`src/rtl/mux_rr4_if.sv`:
```
// rtl/mux_rr4_if.sv - handshake bundle between four request channels and one output stream
//
// Purpose: groups the per-channel valid/data/ready signals and the muxed
// output stream (d, s, out_valid, out_ready) of mux_rr4.
// Ports (signals):
//   in_valid  [3:0]     per-channel request
//   in_data   [4*W-1:0] channel i data in bits [i*W +: W]
//   in_ready  [3:0]     per-channel accept, one-hot or zero
//   d         [W-1:0]   output beat data
//   s         [1:0]     output beat source channel
//   out_valid           output beat present
//   out_ready           downstream accepts the beat
// Modports: slave = the multiplexer, master = the upstream/downstream driver.
interface mux_rr4_if #(
  parameter int W = 1
);
  logic [3:0]     in_valid;
  logic [4*W-1:0] in_data;
  logic [3:0]     in_ready;
  logic [W-1:0]   d;
  logic [1:0]     s;
  logic           out_valid;
  logic           out_ready;

  modport slave (
    input  in_valid, in_data, out_ready,
    output in_ready, d, s, out_valid
  );

  modport master (
    output in_valid, in_data, out_ready,
    input  in_ready, d, s, out_valid
  );
endinterface

```
`src/rtl/mux_rr4.sv`:
```
// rtl/mux_rr4.sv - round-robin 4-to-1 multiplexer with registered output beat
//
// Purpose: arbitrates four valid/ready channels round-robin and emits one
// beat per cycle as (d, s) with a registered out_valid.
// Ports:
//   clk    rising-edge clock
//   rst_n  synchronous active-low reset
//   bus    mux_rr4_if.slave: in_valid/in_data/in_ready inputs side,
//          d/s/out_valid/out_ready output side
module mux_rr4 #(
  parameter int W = 1
) (
  input  logic    clk,
  input  logic    rst_n,
  mux_rr4_if.slave bus
);

  typedef enum logic {
    EMPTY = 1'b0,
    FULL  = 1'b1
  } state_t;

  state_t       state_q, state_d;
  logic [W-1:0] d_q, d_d;
  logic [1:0]   s_q, s_d;
  logic [1:0]   ptr_q, ptr_d;

  logic         load_en;
  logic         grant_vld;
  logic [1:0]   grant;
  logic [1:0]   idx;

  // The register may take a new beat when empty or when its current beat
  // leaves this cycle; reset forces it closed so in_ready stays low.
  assign load_en = rst_n & ((state_q == EMPTY) | bus.out_ready);

  // First requesting channel starting at ptr; 2-bit addition wraps mod 4.
  always_comb begin
    grant_vld = 1'b0;
    grant     = ptr_q;
    idx       = ptr_q;
    for (int k = 0; k < 4; k++) begin
      idx = ptr_q + 2'(k);
      if (!grant_vld && bus.in_valid[idx]) begin
        grant_vld = 1'b1;
        grant     = idx;
      end
    end
  end

  always_comb begin
    bus.in_ready = 4'b0000;
    if (load_en && grant_vld) begin
      bus.in_ready[grant] = 1'b1;
    end
  end

  always_comb begin
    state_d = state_q;
    d_d     = d_q;
    s_d     = s_q;
    ptr_d   = ptr_q;
    if (load_en) begin
      if (grant_vld) begin
        state_d = FULL;
        d_d     = bus.in_data[grant*W +: W];
        s_d     = grant;
        ptr_d   = grant + 2'd1;
      end else begin
        // Drained with nothing to replace it; d/s keep their last values.
        state_d = EMPTY;
      end
    end
  end

  always_ff @(posedge clk) begin
    if (!rst_n) begin
      state_q <= EMPTY;
      d_q     <= '0;
      s_q     <= 2'b00;
      ptr_q   <= 2'b00;
    end else begin
      state_q <= state_d;
      d_q     <= d_d;
      s_q     <= s_d;
      ptr_q   <= ptr_d;
    end
  end

  assign bus.d         = d_q;
  assign bus.s         = s_q;
  assign bus.out_valid = (state_q == FULL);

endmodule

```
`src/flat_wrapper.sv`:
```
// flat-port wrapper written by rule: the top's interface ports become plain ports
module mux_rr4_flat 
#(
  parameter int W = 1
)
  (clk, rst_n, bus_in_valid, bus_in_data, bus_out_ready, bus_in_ready, bus_d, bus_s, bus_out_valid);
  mux_rr4_if #(.W(W)) bus_i ();
  input  logic clk;
  input  logic rst_n;
  input wire logic [$bits(bus_i.in_valid)-1:0] bus_in_valid;
  input wire logic [$bits(bus_i.in_data)-1:0] bus_in_data;
  input wire logic [$bits(bus_i.out_ready)-1:0] bus_out_ready;
  output wire logic [$bits(bus_i.in_ready)-1:0] bus_in_ready;
  output wire logic [$bits(bus_i.d)-1:0] bus_d;
  output wire logic [$bits(bus_i.s)-1:0] bus_s;
  output wire logic [$bits(bus_i.out_valid)-1:0] bus_out_valid;
  assign bus_i.in_valid = bus_in_valid;
  assign bus_i.in_data = bus_in_data;
  assign bus_i.out_ready = bus_out_ready;
  assign bus_in_ready = bus_i.in_ready;
  assign bus_d = bus_i.d;
  assign bus_s = bus_i.s;
  assign bus_out_valid = bus_i.out_valid;
  mux_rr4 #(.W(W)) u_core (.clk(clk), .rst_n(rst_n), .bus(bus_i));
endmodule
```
`config.mk`:
```
export PLATFORM = asap7
export DESIGN_NAME = mux_rr4_flat
export DESIGN_NICKNAME = d
export VERILOG_FILES = /design/src/rtl/mux_rr4_if.sv /design/src/rtl/mux_rr4.sv /design/src/flat_wrapper.sv
export SDC_FILE = /design/constraint.sdc
export NUM_CORES = 1
export LEC_CHECK = 0
export ABC_CLOCK_PERIOD_IN_PS = 710
export BUFFER_PORTS_ARGS = -buffer_cell BUFx3_ASAP7_75t_R
export CORE_MARGIN = 1
export CORE_UTILIZATION = 45
export CORNER = TC
export CTS_CLUSTER_DIAMETER = 10
export DETAILED_ROUTE_END_ITERATION = 12
export HOLD_SLACK_MARGIN = 3.0
export PLACE_DENSITY = 0.73
export SLEW_MARGIN = 20
export SYNTH_ARGS = -nofsm -noshare
export SYNTH_HDL_FRONTEND = slang
export SYNTH_SLANG_ARGS = --single-unit
```
`constraint.sdc`:
```
# times in ps, capacitances in fF
create_clock -name clk -period 710 [get_ports clk]
set_clock_uncertainty 10 [all_clocks]
set_input_delay 213 -clock clk [delete_from_list [all_inputs] [get_ports clk]]
set_output_delay 213 -clock clk [all_outputs]
set_load 2 [all_outputs]
```
Word-level counts from Yosys, hierarchy flattened
Index checks and enable logic that the tools add are counted.

storage, ports and cells
  output and inout port bits = 8
  word-level logic and storage cells = 46
  input bits = 11
  bits in registers = 6

cells by class
  $add $sub $neg = 4
  bitwise gates (word level) = 3
  muxes and demuxes = 19
  magnitude comparators = 6
  shifts and indexed selects = 1
  reductions and logical operators = 9

operators by type and width
  cell                                                                                 number
  2-bit by 3-bit less-than comparator with 1-bit output, second input constant         5
  1-bit 2-to-1 mux                                                                     10
  1-bit binary-select mux with 2-bit select                                            4
  2-bit 2-to-1 mux                                                                     3
  1-bit logical AND                                                                    5
  2-bit by 1-bit adder with 2-bit output, second input constant                        2
  2-bit adder, second input constant                                                   2
  4-bit 2-to-1 mux                                                                     1
  4-bit by 3-bit indexed part select with 1-bit output                                 1
  1-bit logical NOT                                                                    3
  1-bit demux with 2-bit select                                                        1
  2-bit by 1-bit greater-or-equal comparator with 1-bit output, second input constant  1
  2-bit AND reduction                                                                  1
  1-bit AND                                                                            1
  1-bit inverter                                                                       1
  1-bit bitwise OR                                                                     1

Logic depth before layout (Yosys ltp)
Gate-level depths: netlist (run 1).

  word-level depth = 17
  gate-level depth with buffers = 7
  depth with buffers taken out = 5

Least setup slack after synthesis (run 1)
Ideal clock, no wire load.

  path kind = input -> output
  from = input port bus_in_valid[2]
  to = output port bus_in_ready[2]
  required time = 487.0 ps
  setup slack = 113.8 ps
  cell stages on the path = 7
  data arrival time = 373.2 ps
  path buffers = 2
  cell sequence = BUFx6f > OR4x1 > OA211x2 > BUFx6f > INVx6 > NOR2x2 > AND2x2

on the way
  cells in the longest elaborated chain, start to end = 17
  elaborated cells between the ends (all ways) = 28
  those cells by class = 2 x order compare; 18 x mux; 8 x reduce/logical

ends and longest elaborated chain
  item                                                                                                                                                         line                RTL
  start: declaration                                                                                                                                           flat_wrapper.sv:10  input wire logic [$bits(bus_i.in_valid)-1:0] bus_in_valid;
  1-bit binary-select mux with 2-bit select                                                                                                                    mux_rr4.sv:44       if (!grant_vld && bus.in_valid[idx]) begin
  1-bit 2-to-1 mux (not written as such)                                                                                                                       mux_rr4.sv:44
  1-bit 2-to-1 mux                                                                                                                                             mux_rr4.sv:44
  1-bit logical NOT                                                                                                                                            mux_rr4.sv:44
  1-bit logical AND                                                                                                                                            mux_rr4.sv:44
  1-bit 2-to-1 mux                                                                                                                                             mux_rr4.sv:44
  1-bit logical NOT                                                                                                                                            mux_rr4.sv:44
  1-bit logical AND                                                                                                                                            mux_rr4.sv:44
  1-bit 2-to-1 mux                                                                                                                                             mux_rr4.sv:44
  1-bit logical NOT                                                                                                                                            mux_rr4.sv:44
  1-bit logical AND                                                                                                                                            mux_rr4.sv:44
  2-bit 2-to-1 mux                                                                                                                                             mux_rr4.sv:44
  2-bit by 3-bit less-than comparator with 1-bit output (not written as such) or 2-bit by 1-bit greater-or-equal comparator with 1-bit output (tied branches)  mux_rr4.sv:54       bus.in_ready[grant] = 1'b1;
  1-bit logical AND (not written as such)                                                                                                                      mux_rr4.sv:54
  1-bit 2-to-1 mux (not written as such)                                                                                                                       mux_rr4.sv:54
  1-bit demux with 2-bit select                                                                                                                                mux_rr4.sv:54
  4-bit 2-to-1 mux *                                                                                                                                           mux_rr4.sv:53       if (load_en && grant_vld) begin
  end: declaration                                                                                                                                             flat_wrapper.sv:13  output wire logic [$bits(bus_i.in_ready)-1:0] bus_in_ready;

Every way passes the cells marked *; elsewhere a longest branch is shown, timed or not. The select of a mux whose other input is x is not followed.

Worst setup path in the final report (run 1)
  from = input port bus_in_valid[0]
  to = output port bus_in_ready[3]

Same word-level chain as after synthesis.

==> reports/summary.txt, run 1 <==
========================================================================================================
IO Port Bufs                                                                                          18
Area leader, netlist                                                                            DFFHQNx1
Total DRC errors in the routed layout                                                                  0
Worst-case vdd ir drop                                                                         0.8906 mV
Leakage power figure                                                                            8.010 nW
Cell count after synthesis                                                                            64
Nets@finish                                                                                           94
Achievable frequency                                                                           1.597 GHz
Switching Fraction                                                                                32.32%
Power consumption                                                                               33.71 uW
Mean instance size in the synthesized netlist                                               0.1153 sq um
Worst Setup Slack post-DPL                                                                      84.90 ps
Share of the synthesized area in the top cell type                                                23.72%
Number of global-route vias before repair                                                            565
Number of distinct library cells after synthesis                                                      26
Cells resized by post-CTS repair                                                                       0
Setup TNS after final layout                                                                        0 ps
DIE WIDTH                                                                                       6.048 um
PwrDens                                                                                     3546 mW/mm^2
Data required, critical path                                                                      487 ps
Post-layout worst setup margin                                                                  83.73 ps
Fraction of layout instances using a drive strength above 1                                       50.62%
Dominant synthesized flop cell                                                                  DFFHQNx1
Number of warning messages in the yosys log                                                            1
GRT overflow                                                                                           0
Wirelength per Cell                                                                             1.101 um
Proportion of synthesized flip-flops having asynchronous set or reset                                 0%
Aggregate routed wire length                                                                      120 um
Post-Synthesis Cell Area                                                                     7.377 sq um
Count of final max-slew check failures                                                                 0
Final Util                                                                                        62.93%
Standard cell core area                                                                      15.10 sq um
Number of H-tree branching levels                                                                      1
All-layer global routing usage                                                                    4.462%
Most numerous cell in the Yosys netlist                                                            INVx1
Detailed Route Iter0 Violations                                                                       15
Family with the most delay on the worst path                                                simple AND/OR/NAND/NOR gates
Ant. Diodes                                                                                            0
Cell internal power dissipation                                                                 22.81 uW
Post-synthesis sequential area ratio                                                              23.72%
Clock period minus final worst setup slack                                                      626.3 ps
First-pass GRT wire length                                                                        204 um
I/O pin cnt                                                                                           19
Net switching component of the power                                                            10.89 uW
Endpoints failing hold                                                                                 0
Worst skew pair latency                                                                            36 ps
Number of buffer and inverter instances along the worst setup path                                     3
Status                                                                                      finished clean
Floorplan die height                                                                            6.048 um
Cell with the most instances on the worst path                                                     BUFx3
Maximum buffer depth of the clock tree                                                                 2
Overall die area                                                                             36.58 sq um
Crit-path slowest cell                                                                           OA211x2
Part of the total power dissipated in sequential elements                                          37.4%
Clock tree from TritonCTS                                                                           done
Leading post-synthesis cells by cell area                                                   DFFHQNx1 (24%), OA21x2 (9.7%), INVx1 (7.1%), AND2x2 (5.9%), AO21x1 (4.7%)
Total number of vias                                                                                 558
Chain of cells forming the critical path                                                    BUFx3 > OR4x1 > OA211x2 > INVx6 > NOR2x2 > AND2x2 > BUFx3
Max capacitance violation total                                                                        0
Slew HR                                                                                           78.01%
Rows                                                                                                  14
Most common library cells after synthesis                                                   INVx1 (12), OA21x2 (7), DFFHQNx1 (6), AND2x2 (5), AO21x1 (4)
Drt pass-1 iters                                                                                       2
Post-synthesis register bit count                                                                      6
Setup Crit Path Kind                                                                              in2out
Number of clock buffers inserted by TritonCTS                                                          3
Post-CTS clock slew at the launch and capture registers of the worst setup and hold paths          12 ps
Signed area change from the synthesized netlist to the final layout                               28.86%
Placer congestion estimate                                                                        0.4667
Min-delay worst type                                                                             reg2reg
RSZ-0062 raised after global routing                                                                  no
Setup-violating endpoint count in the final report                                                     0
CTS Hold Buffers Added                                                                                 0
Clk network pwr share                                                                              23.3%
Root buffer cell                                                                                   BUFx2
Largest incremental delay on the critical path                                                     56 ps
Highest net fanout along the worst path                                                                7
Starting density of the core                                                                      48.84%
Synthesized netlist net count                                                                         75
Worst path arrival time                                                                           403 ps
Final-layout fill cell count                                                                         101
Final cycle utilization of the critical path                                                      88.21%
Worst hold slack after final layout                                                             66.92 ps
Setup crit end kind                                                                          output port
Proportion of power drawn by combinational gates                                                   39.3%
Largest net degree at the start of global routing                                                      9
Actual slew at the worst max-slew pin                                                           70.36 ps
Clk sink count                                                                                         6
Ratio of routed vias to standard cells                                                             5.119
Antenna viol nets, final                                                                               0
Count of buffers added by post-CTS timing repair for setup                                             0
Post-DP HPWL                                                                                    101.3 um
Startpoint type of the worst setup path                                                     primary input
========================================================================================================
## tightest hold or removal path, cell delays in order, from the launching register on
cell and delay (ps):
DFFHQNx1 53, NOR2x1 13, OA21x2 24
## flip-flops by register name (all words and copies together), names as in the netlist
| name | cells |
|---|---|
| u_core.bus.d | 1 |
| u_core.ptr_q | 2 |
| u_core.bus.s | 2 |
| u_core.bus.out_valid | 1 |
## routing by layer
layer  up-vias  track usage (%)  part of all wire (%)  routed length [um]
M7           -                0                     0                   0
M6           0                0                     0                   0
M5           0            1.963                   6.7                   8
M4           8            4.415                    15                  18
M3          24            7.678                    41                  49
M2         276            8.271                    36                  43
M1         250                -                     -                   -
## cell families after synthesis
logic type | synth area share (%)
buffers and inverters | 15.22
XOR/XNOR | 2.174
AO/OA/AOI/OAI | 36.76
flip-flops | 23.72
AND/OR/NAND/NOR | 22.13
## area by class of cell
cell class	count	area, sq um	area share [%]
Multi-Input combinational cell	41	4.505	47.39
Sequential cell	6	1.750	18.40
Inverter	13	0.6415	6.748
Timing Repair Buffer	18	1.575	16.56
Clock buffer	3	0.2187	2.301
Tap cell	28	0.8165	8.589
## path summary, 6_finish.rpt
check | cells past startpoint | startpoint | slack (ps) | end
worst min register to register | 2 | u_core.bus.s[0]$_SDFFE_PN0P_ | 67 | u_core.bus.s[0]$_SDFFE_PN0P_
worst max register to register | 5 | u_core.ptr_q[1]$_SDFFE_PN0P_ | 455 | u_core.ptr_q[1]$_SDFFE_PN0P_
worst min-delay path | 2 | u_core.bus.s[0]$_SDFFE_PN0P_ | 67 | u_core.bus.s[0]$_SDFFE_PN0P_
worst max-delay path | 7 | bus_in_valid[0] | 84 | bus_in_ready[3]
## placed cells by master (no fill, tap or decap), drive strengths merged
cell,count
BUF,21
INV,13
OA21,7
DFFHQN,6
AND2,5
AO21,5
NOR2,4
OA211,3
NAND2,2
OR3,2
AND3,2
OAI22,2
AO22,1
NOR3,1
OAI21,1
OR4,1
AOI21,1
AOI221,1
AOI211,1
AO221,1
XNOR2,1
## power groups by stage
stage	Combinational (mW)	Clock, mW	Sequential, mW
floorplan	0.0111	0	0.0121
global placement	0.0133	0	0.0128
detailed placement	0.0134	0	0.0129
CTS	0.0134	0.00804	0.0126
global route	0.0139	0.00845	0.0127
finish	0.0133	0.00786	0.0126
## through the flow
stage | instances | area, sq um
after detailed placement | 106 | 9.287
after CTS | 109 | 9.506
after global placement | 106 | 9.287
after global routing | 109 | 9.506
after floorplan | 64 | 7.377
final | 109 | 9.506
Power figures use the tool's default switching activity.
==> inputs of run 2 (changes only) <==
Settings changed: ABC_AREA set to 1, CELL_PAD_IN_SITES_DETAIL_PLACEMENT set to 0, CELL_PAD_IN_SITES_GLOBAL_PLACEMENT set to 1, CORE_ASPECT_RATIO set to 1.25, PLACE_DENSITY 0.73 to unset, PLACE_DENSITY_LB_ADDON set to 0.1, SLEW_MARGIN 20 to unset.
==> reports/summary.txt, run 2 <==
========================================================================================================
Post-CTS clock slew at the launch and capture registers of the worst setup and hold paths          13 ps   about the same
Synthesized netlist net count                                                                        133   +77%
Data required, critical path                                                                      487 ps   about the same
Placer congestion estimate                                                                        0.4856   +4.0%
Antenna viol nets, final                                                                               0   unchanged
Count of final max-slew check failures                                                                 0   unchanged
Crit-path slowest cell                                                                           NAND3x2
Worst-case vdd ir drop                                                                          3.641 mV   +310%
Clock period minus final worst setup slack                                                      695.6 ps   +69.32 ps
Fraction of layout instances using a drive strength above 1                                       37.93%   -13 points
Achievable frequency                                                                           1.438 GHz   -10%
Reg-to-reg critical path endpoint                                                           u_core.bus.d$_SDFFE_PN0P_
Setup crit end kind                                                                          output port
Root buffer cell                                                                                   BUFx2
Total DRC errors in the routed layout                                                                  0   unchanged
Leading post-synthesis cells by cell area                                                   DFFHQNx1 (13%), OAI21x1 (13%), NAND2x1 (10%), NOR2x1 (10%), AOI21x1 (9.2%)
Post-place instance area                                                                     16.30 sq um   +76%
Startpoint type of the worst setup path                                                     primary input
Clock tree from TritonCTS                                                                           done
Actual slew at the worst max-slew pin                                                           155.1 ps   +84.73 ps
Aggregate routed wire length                                                                      239 um   +99%
Ratio of routed vias to standard cells                                                             5.175   +1.1%
Mean instance size in the synthesized netlist                                               0.1142 sq um   -0.88%
All-layer global routing usage                                                                    5.502%   +1.0 points
Standard cell core area                                                                      29.19 sq um   +93%
Highest net fanout along the worst path                                                                5   -2
First-pass GRT wire length                                                                        416 um   +100%
Number of warning messages in the yosys log                                                            1   unchanged
PwrDens                                                                                     8718 mW/mm^2   +150%
Number of global-route vias before repair                                                            987   +75%
Rows                                                                                                  22   +8
Area leader, netlist                                                                            DFFHQNx1
Floorplan die height                                                                            8.221 um   +36%
Power consumption                                                                               148.1 uW   +340%
Proportion of synthesized flip-flops having asynchronous set or reset                                 0%   unchanged
Largest net degree at the start of global routing                                                     13   +4
Number of H-tree branching levels                                                                      1   unchanged
Maximum buffer depth of the clock tree                                                                 2   unchanged
Highest-count cells in the layout ignoring fill and taps                                    BUFx3 (22), NOR2x1 (16), OAI21x1 (15), NAND2x1 (14), INVx1 (13)
Number of clock buffers inserted by TritonCTS                                                          3   unchanged
Global routing's busiest layer                                                                        M3
Setup-violating endpoint count in the final report                                                     0   unchanged
Ant. Diodes                                                                                            0   unchanged
DIE WIDTH                                                                                       6.977 um   +15%
Slew HR                                                                                           51.53%   -26 points
Number of cells traversed by the worst register-to-register path                                      12   +7
I/O pin cnt                                                                                           19   unchanged
Clk sink count                                                                                         6   unchanged
Min-delay worst type                                                                             reg2reg
Drt pass-1 iters                                                                                       2   unchanged
Endpoints failing hold                                                                                 0   unchanged
Cell count after synthesis                                                                           122   +91%
M2 Resource Use GR                                                                                10.45%   +2.2 points
End point of the critical path                                                              bus_in_ready[2]
Leakage power figure                                                                            13.61 nW   +70%
Most common library cells after synthesis                                                   NAND2x1 (16), NOR2x1 (16), INVx1 (15), OAI21x1 (15), AOI21x1 (11)
Wirelength per Cell                                                                             1.265 um   +15%
Overall die area                                                                             57.36 sq um   +57%
Worst setup slack for register-to-register paths                                                  301 ps   -154 ps
Dominant synthesized flop cell                                                                  DFFHQNx1
IO Port Bufs                                                                                          18   unchanged
Global-route track usage on M4                                                                    1.291%   -3.1 points
Detailed Route Iter0 Violations                                                                        1   -14
Post-synthesis register bit count                                                                      6   unchanged
Max capacitance violation total                                                                        0   unchanged
Total number of vias                                                                                 978   +75%
Share of the synthesized area in the top cell type                                                12.55%   -11 points
GRT overflow                                                                                           0   unchanged
Chain of cells forming the critical path                                                    BUFx3 > NAND2x2 > INVx2 > OAI21x1 > NAND2x2 > NOR2x2 > NAND3x2 > NOR2x1 > INVx2 > NAND2x2 > NAND3x1 > INVx2 > BUFx3
Final cycle utilization of the critical path                                                      97.97%   +9.8 points
Post-synthesis sequential area ratio                                                              12.55%   -11 points
Setup Crit Path Kind                                                                              in2out
Global-route track usage on M3                                                                    12.62%   +4.9 points
Final cell area excluding filler cells                                                       16.99 sq um   +79%
Number of distinct library cells after synthesis                                                      25   -3.8%
Worst skew pair latency                                                                            35 ps   about the same
Largest incremental delay on the critical path                                                     29 ps   -27 ps
Critical path launch point                                                                  bus_in_valid[2]
Most common cell after layout, fill and taps aside                                                 BUFx3
Worst path arrival time                                                                           473 ps   +69 ps
Post-DP HPWL                                                                                    215.7 um   +110%
Signed area change from the synthesized netlist to the final layout                               21.87%
Worst reg2reg path startpoint                                                               u_core.ptr_q[0]$_SDFFE_PN0P_
Status                                                                                      finished clean
Post-Synthesis Cell Area                                                                     13.94 sq um   +89%
Starting density of the core                                                                      47.75%   -1.1 points
Nets@finish                                                                                          158   +68%
========================================================================================================
## run 2: repair_timing
action / 4_1_cts / 5_1_grt
gates resized for setup: 0 / 4
setup buffers: 0 / 3
hold buffers: 0 / 0
setup endpoints to repair: 0 / 3
## run 2: per-stage QoR
stage                     instances  setup TNS [ps]  hold WS [ps]  util [%]  setup WS [ps]
final                           189               0         58.51     58.19          14.41
after global routing            189         -0.6206         61.11     58.19        -0.6206
after CTS                       186               0         59.14     56.59          6.157
after detailed placement        183               0         59.05     55.84          6.179
after global placement          183               0         56.75     55.84          10.38
after floorplan                 122               0         54.48         -          69.89
## run 2: final cells by class
| cell class | instances | area (sq um) |
|---|---|---|
| clock buffers | 3 | 0.2187 |
| multi-input cells | 94 | 10.70 |
| inverters | 19 | 0.9623 |
| well taps | 44 | 1.283 |
| flip-flops and latches | 6 | 1.750 |
| repair buffers | 23 | 2.070 |
| fillers | 195 | 12.20 |
## run 2: routing by layer
layer	wire length, um	up-vias
M7	0	-
M6	0	0
M5	9	0
M4	13	9
M3	131	28
M2	84	507
M1	-	434
## run 2: report_power, final
part	total, mW	leakage [nW]	internal (mW)	switching, mW
clock	0.00772	0.205	0.00428	0.00344
combinational	0.118	12.0	0.0453	0.0729
sequential	0.0222	1.35	0.0160	0.00610
## run 2: cell families (layout without fill, tap and decap cells)
| family | Yosys count | after routing | synth area share (%) |
|---|---|---|---|
| buffers and inverters | 22 | 45 | 11.51 |
| AND/OR/NAND/NOR | 60 | 60 | 46.97 |
| XOR/XNOR | 2 | 2 | 2.406 |
| flip-flops | 6 | 6 | 12.55 |
| AO/OA/AOI/OAI | 32 | 32 | 26.57 |
## run 2: how the worst min path moves through the flow
stage	startpoint	depth (start not counted)	to	slack [ps]
floorplan	u_core.bus.d$_SDFFE_PN0P_	2	u_core.bus.d$_SDFFE_PN0P_	54
global placement	u_core.bus.s[1]$_SDFFE_PN0P_	2	u_core.bus.s[1]$_SDFFE_PN0P_	57
detailed placement	u_core.bus.s[1]$_SDFFE_PN0P_	2	u_core.bus.s[1]$_SDFFE_PN0P_	59
CTS	u_core.bus.s[1]$_SDFFE_PN0P_	2	u_core.bus.s[1]$_SDFFE_PN0P_	59
global route	u_core.bus.s[1]$_SDFFE_PN0P_	2	u_core.bus.s[1]$_SDFFE_PN0P_	61
finish	u_core.bus.s[1]$_SDFFE_PN0P_	2	u_core.bus.s[1]$_SDFFE_PN0P_	59
## run 2: worst max-delay path, delay by kind of cell
| kind | cells | cell delay (ps) |
|---|---|---|
| AND/OR/NAND/NOR | 7 | 161 |
| buffers and inverters | 5 | 80 |
| AO/OA/AOI/OAI | 1 | 15 |
==> inputs of run 3 (changes only) <==
Settings changed: PLACE_DENSITY set to 0.84, PLACE_DENSITY_LB_ADDON 0.1 to unset.
==> reports/summary.txt, run 3 (same netlist as run 2, synthesis figures left out) <==
========================================================================================================
Slew HR                                                                                           56.12%   +4.6 points
Min-delay worst type                                                                             reg2reg
Clock period minus final worst setup slack                                                      696.1 ps   +0.5372 ps
Antenna viol nets, final                                                                               0   unchanged
Crit-path slowest cell                                                                           NAND3x2
RSZ-0062 raised after global routing                                                                  no
Starting density of the core                                                                      47.75%   unchanged
Floorplan die height                                                                            8.221 um   unchanged
Post-CTS clock slew at the launch and capture registers of the worst setup and hold paths          13 ps   about the same
Startpoint type of the worst setup path                                                     primary input
Fraction of layout instances using a drive strength above 1                                       37.50%   -0.43 points
Status                                                                                      finished clean
Achievable frequency                                                                           1.437 GHz   about the same
Rows                                                                                                  22   unchanged
Wirelength per Cell                                                                             1.239 um   -2.0%
Number of global-route vias before repair                                                            982   -0.51%
Worst-case vdd ir drop                                                                          3.695 mV   +1.5%
Signed area change from the synthesized netlist to the final layout                               20.82%
First-pass GRT wire length                                                                        427 um   +2.6%
Switching Fraction                                                                                56.52%   +0.84 points
DIE WIDTH                                                                                       6.977 um   unchanged
Endpoints failing hold                                                                                 0   unchanged
Nets@finish                                                                                          157   -0.63%
GRT overflow                                                                                           0   unchanged
Drt pass-1 iters                                                                                       2   unchanged
Cell with the most instances on the worst path                                                    NOR2x2
Setup TNS after final layout                                                                        0 ps   unchanged
PwrDens                                                                                     8595 mW/mm^2   -1.4%
Clk network pwr share                                                                               5.5%   +0.3 points
Setup-violating endpoint count in the final report                                                     0   unchanged
Count of final max-slew check failures                                                                 0   unchanged
Chain of cells forming the critical path                                                    BUFx3 > NAND2x1 > INVx2 > OAI21x1 > NAND2x2 > NOR2x2 > NAND3x2 > NOR2x2 > NOR2x2 > NOR2x2 > AND2x2 > BUFx3
Proportion of power drawn by combinational gates                                                   79.5%   -0.3 points
Net switching component of the power                                                            81.81 uW   -0.78%
Detailed Route Iter0 Violations                                                                        9   +8
Ant. Diodes                                                                                            0   unchanged
Max capacitance violation total                                                                        0   unchanged
Setup Crit Path Kind                                                                              in2out
Worst hold slack after final layout                                                             57.23 ps   -1.281 ps
Final cycle utilization of the critical path                                                      98.05%   about the same
Highest net fanout along the worst path                                                                5   unchanged
Actual slew at the worst max-slew pin                                                           140.4 ps   -14.66 ps
Total number of vias                                                                                 992   +1.4%
Number of H-tree branching levels                                                                      1   unchanged
Placer congestion estimate                                                                        0.4815   -0.84%
Most common cell after layout, fill and taps aside                                                 BUFx3
Post-DP HPWL                                                                                    207.2 um   -3.9%
All-layer global routing usage                                                                    5.591%   +0.089 points
Standard cell core area                                                                      29.19 sq um   unchanged
Part of the total power dissipated in sequential elements                                          15.1%   about the same
Maximum buffer depth of the clock tree                                                                 2   unchanged
Highest-count cells in the layout ignoring fill and taps                                    BUFx3 (22), NAND2x1 (16), OAI21x1 (15), NOR2x1 (14), INVx1 (13)
Cell internal power dissipation                                                                 62.92 uW   -4.1%
Clock tree from TritonCTS                                                                           done
Setup crit end kind                                                                          output port
I/O pin cnt                                                                                           19   unchanged
Aggregate routed wire length                                                                      233 um   -2.5%
Clk sink count                                                                                         6   unchanged
Worst setup slack for register-to-register paths                                                  311 ps   +10 ps
IO Port Bufs                                                                                          18   unchanged
Leakage power figure                                                                            13.33 nW   -2.0%
Data required, critical path                                                                      487 ps   about the same
Overall die area                                                                             57.36 sq um   unchanged
Largest incremental delay on the critical path                                                     32 ps   +3 ps
Number of clock buffers inserted by TritonCTS                                                          3   unchanged
Root buffer cell                                                                                   BUFx2
Largest net degree at the start of global routing                                                     13   unchanged
Worst path arrival time                                                                           473 ps   about the same
Total DRC errors in the routed layout                                                                  0   unchanged
Ratio of routed vias to standard cells                                                             5.277   +2.0%
Worst skew pair latency                                                                            36 ps   about the same
========================================================================================================
## run 3: cell count changes in the layout (fill, tap and decap cells not counted), sizes merged
cell  before  now
BUF       26   25
## run 3: area by class of cell
class                           count  area (sq um)
Tap cell                           44         1.283
Clock buffer                        3        0.2187
Sequential cell                     6         1.750
Inverter                           19        0.9623
Multi-Input combinational cell     94         10.70
Timing Repair Buffer               22         1.925
Fill cell                         185         12.35
## run 3: power groups by stage
stage | clock network (mW) | registers [mW] | logic (mW)
floorplan | 0 | 0.0179 | 0.105
global placement | 0 | 0.0221 | 0.112
finish | 0.00792 | 0.0218 | 0.115
detailed placement | 0 | 0.0222 | 0.113
global route | 0.00848 | 0.0222 | 0.121
CTS | 0.00801 | 0.0219 | 0.113
## run 3: per-stage QoR
step | setup slack, ps | cell area [sq um] | power [mW] | util, % | instances
6_report | 13.87 | 16.84 | 0.1447 | 57.69 | 188
5_1_grt | 2.629 | 16.84 | 0.1520 | 57.69 | 188
3_3_place_gp | 9.842 | 16.30 | 0.1343 | 55.84 | 183
3_5_place_dp | 5.705 | 16.30 | 0.1353 | 55.84 | 183
2_1_floorplan | 69.89 | 13.94 | 0.1230 | - | 122
4_1_cts | 5.540 | 16.52 | 0.1431 | 56.59 | 186
## run 3: worst max-delay path: cells and delay by family
family	cells	cell delay, ps
simple gates	8	189
buf+inv	3	53
compound gates	1	15
## run 3: per-layer routing
layer  vias up  routed length [um]  track usage (%)
M7           -                   0                0
M6           0                   0                0
M5           0                   6            1.915
M4           6                  16            1.865
M3          28                 127            12.40
M2         527                  82            10.72
M1         431                   -                -
## run 3: repair_timing
action / in CTS / in global routing
endpoints found under the hold margin: 0 / 0
hold buffers: 0 / 0
gates resized for setup: 0 / 4
setup buffers: 0 / 2
setup endpoints to repair: 0 / 3
## run 3: path summary, 6_finish.rpt
path                                 from                           end  depth (start not counted)
max                       bus_in_valid[2]               bus_in_ready[3]                         12
min          u_core.bus.s[1]$_SDFFE_PN0P_  u_core.bus.s[1]$_SDFFE_PN0P_                          2
max reg2reg  u_core.ptr_q[0]$_SDFFE_PN0P_  u_core.ptr_q[1]$_SDFFE_PN0P_                         12
min reg2reg  u_core.bus.s[1]$_SDFFE_PN0P_  u_core.bus.s[1]$_SDFFE_PN0P_                          2
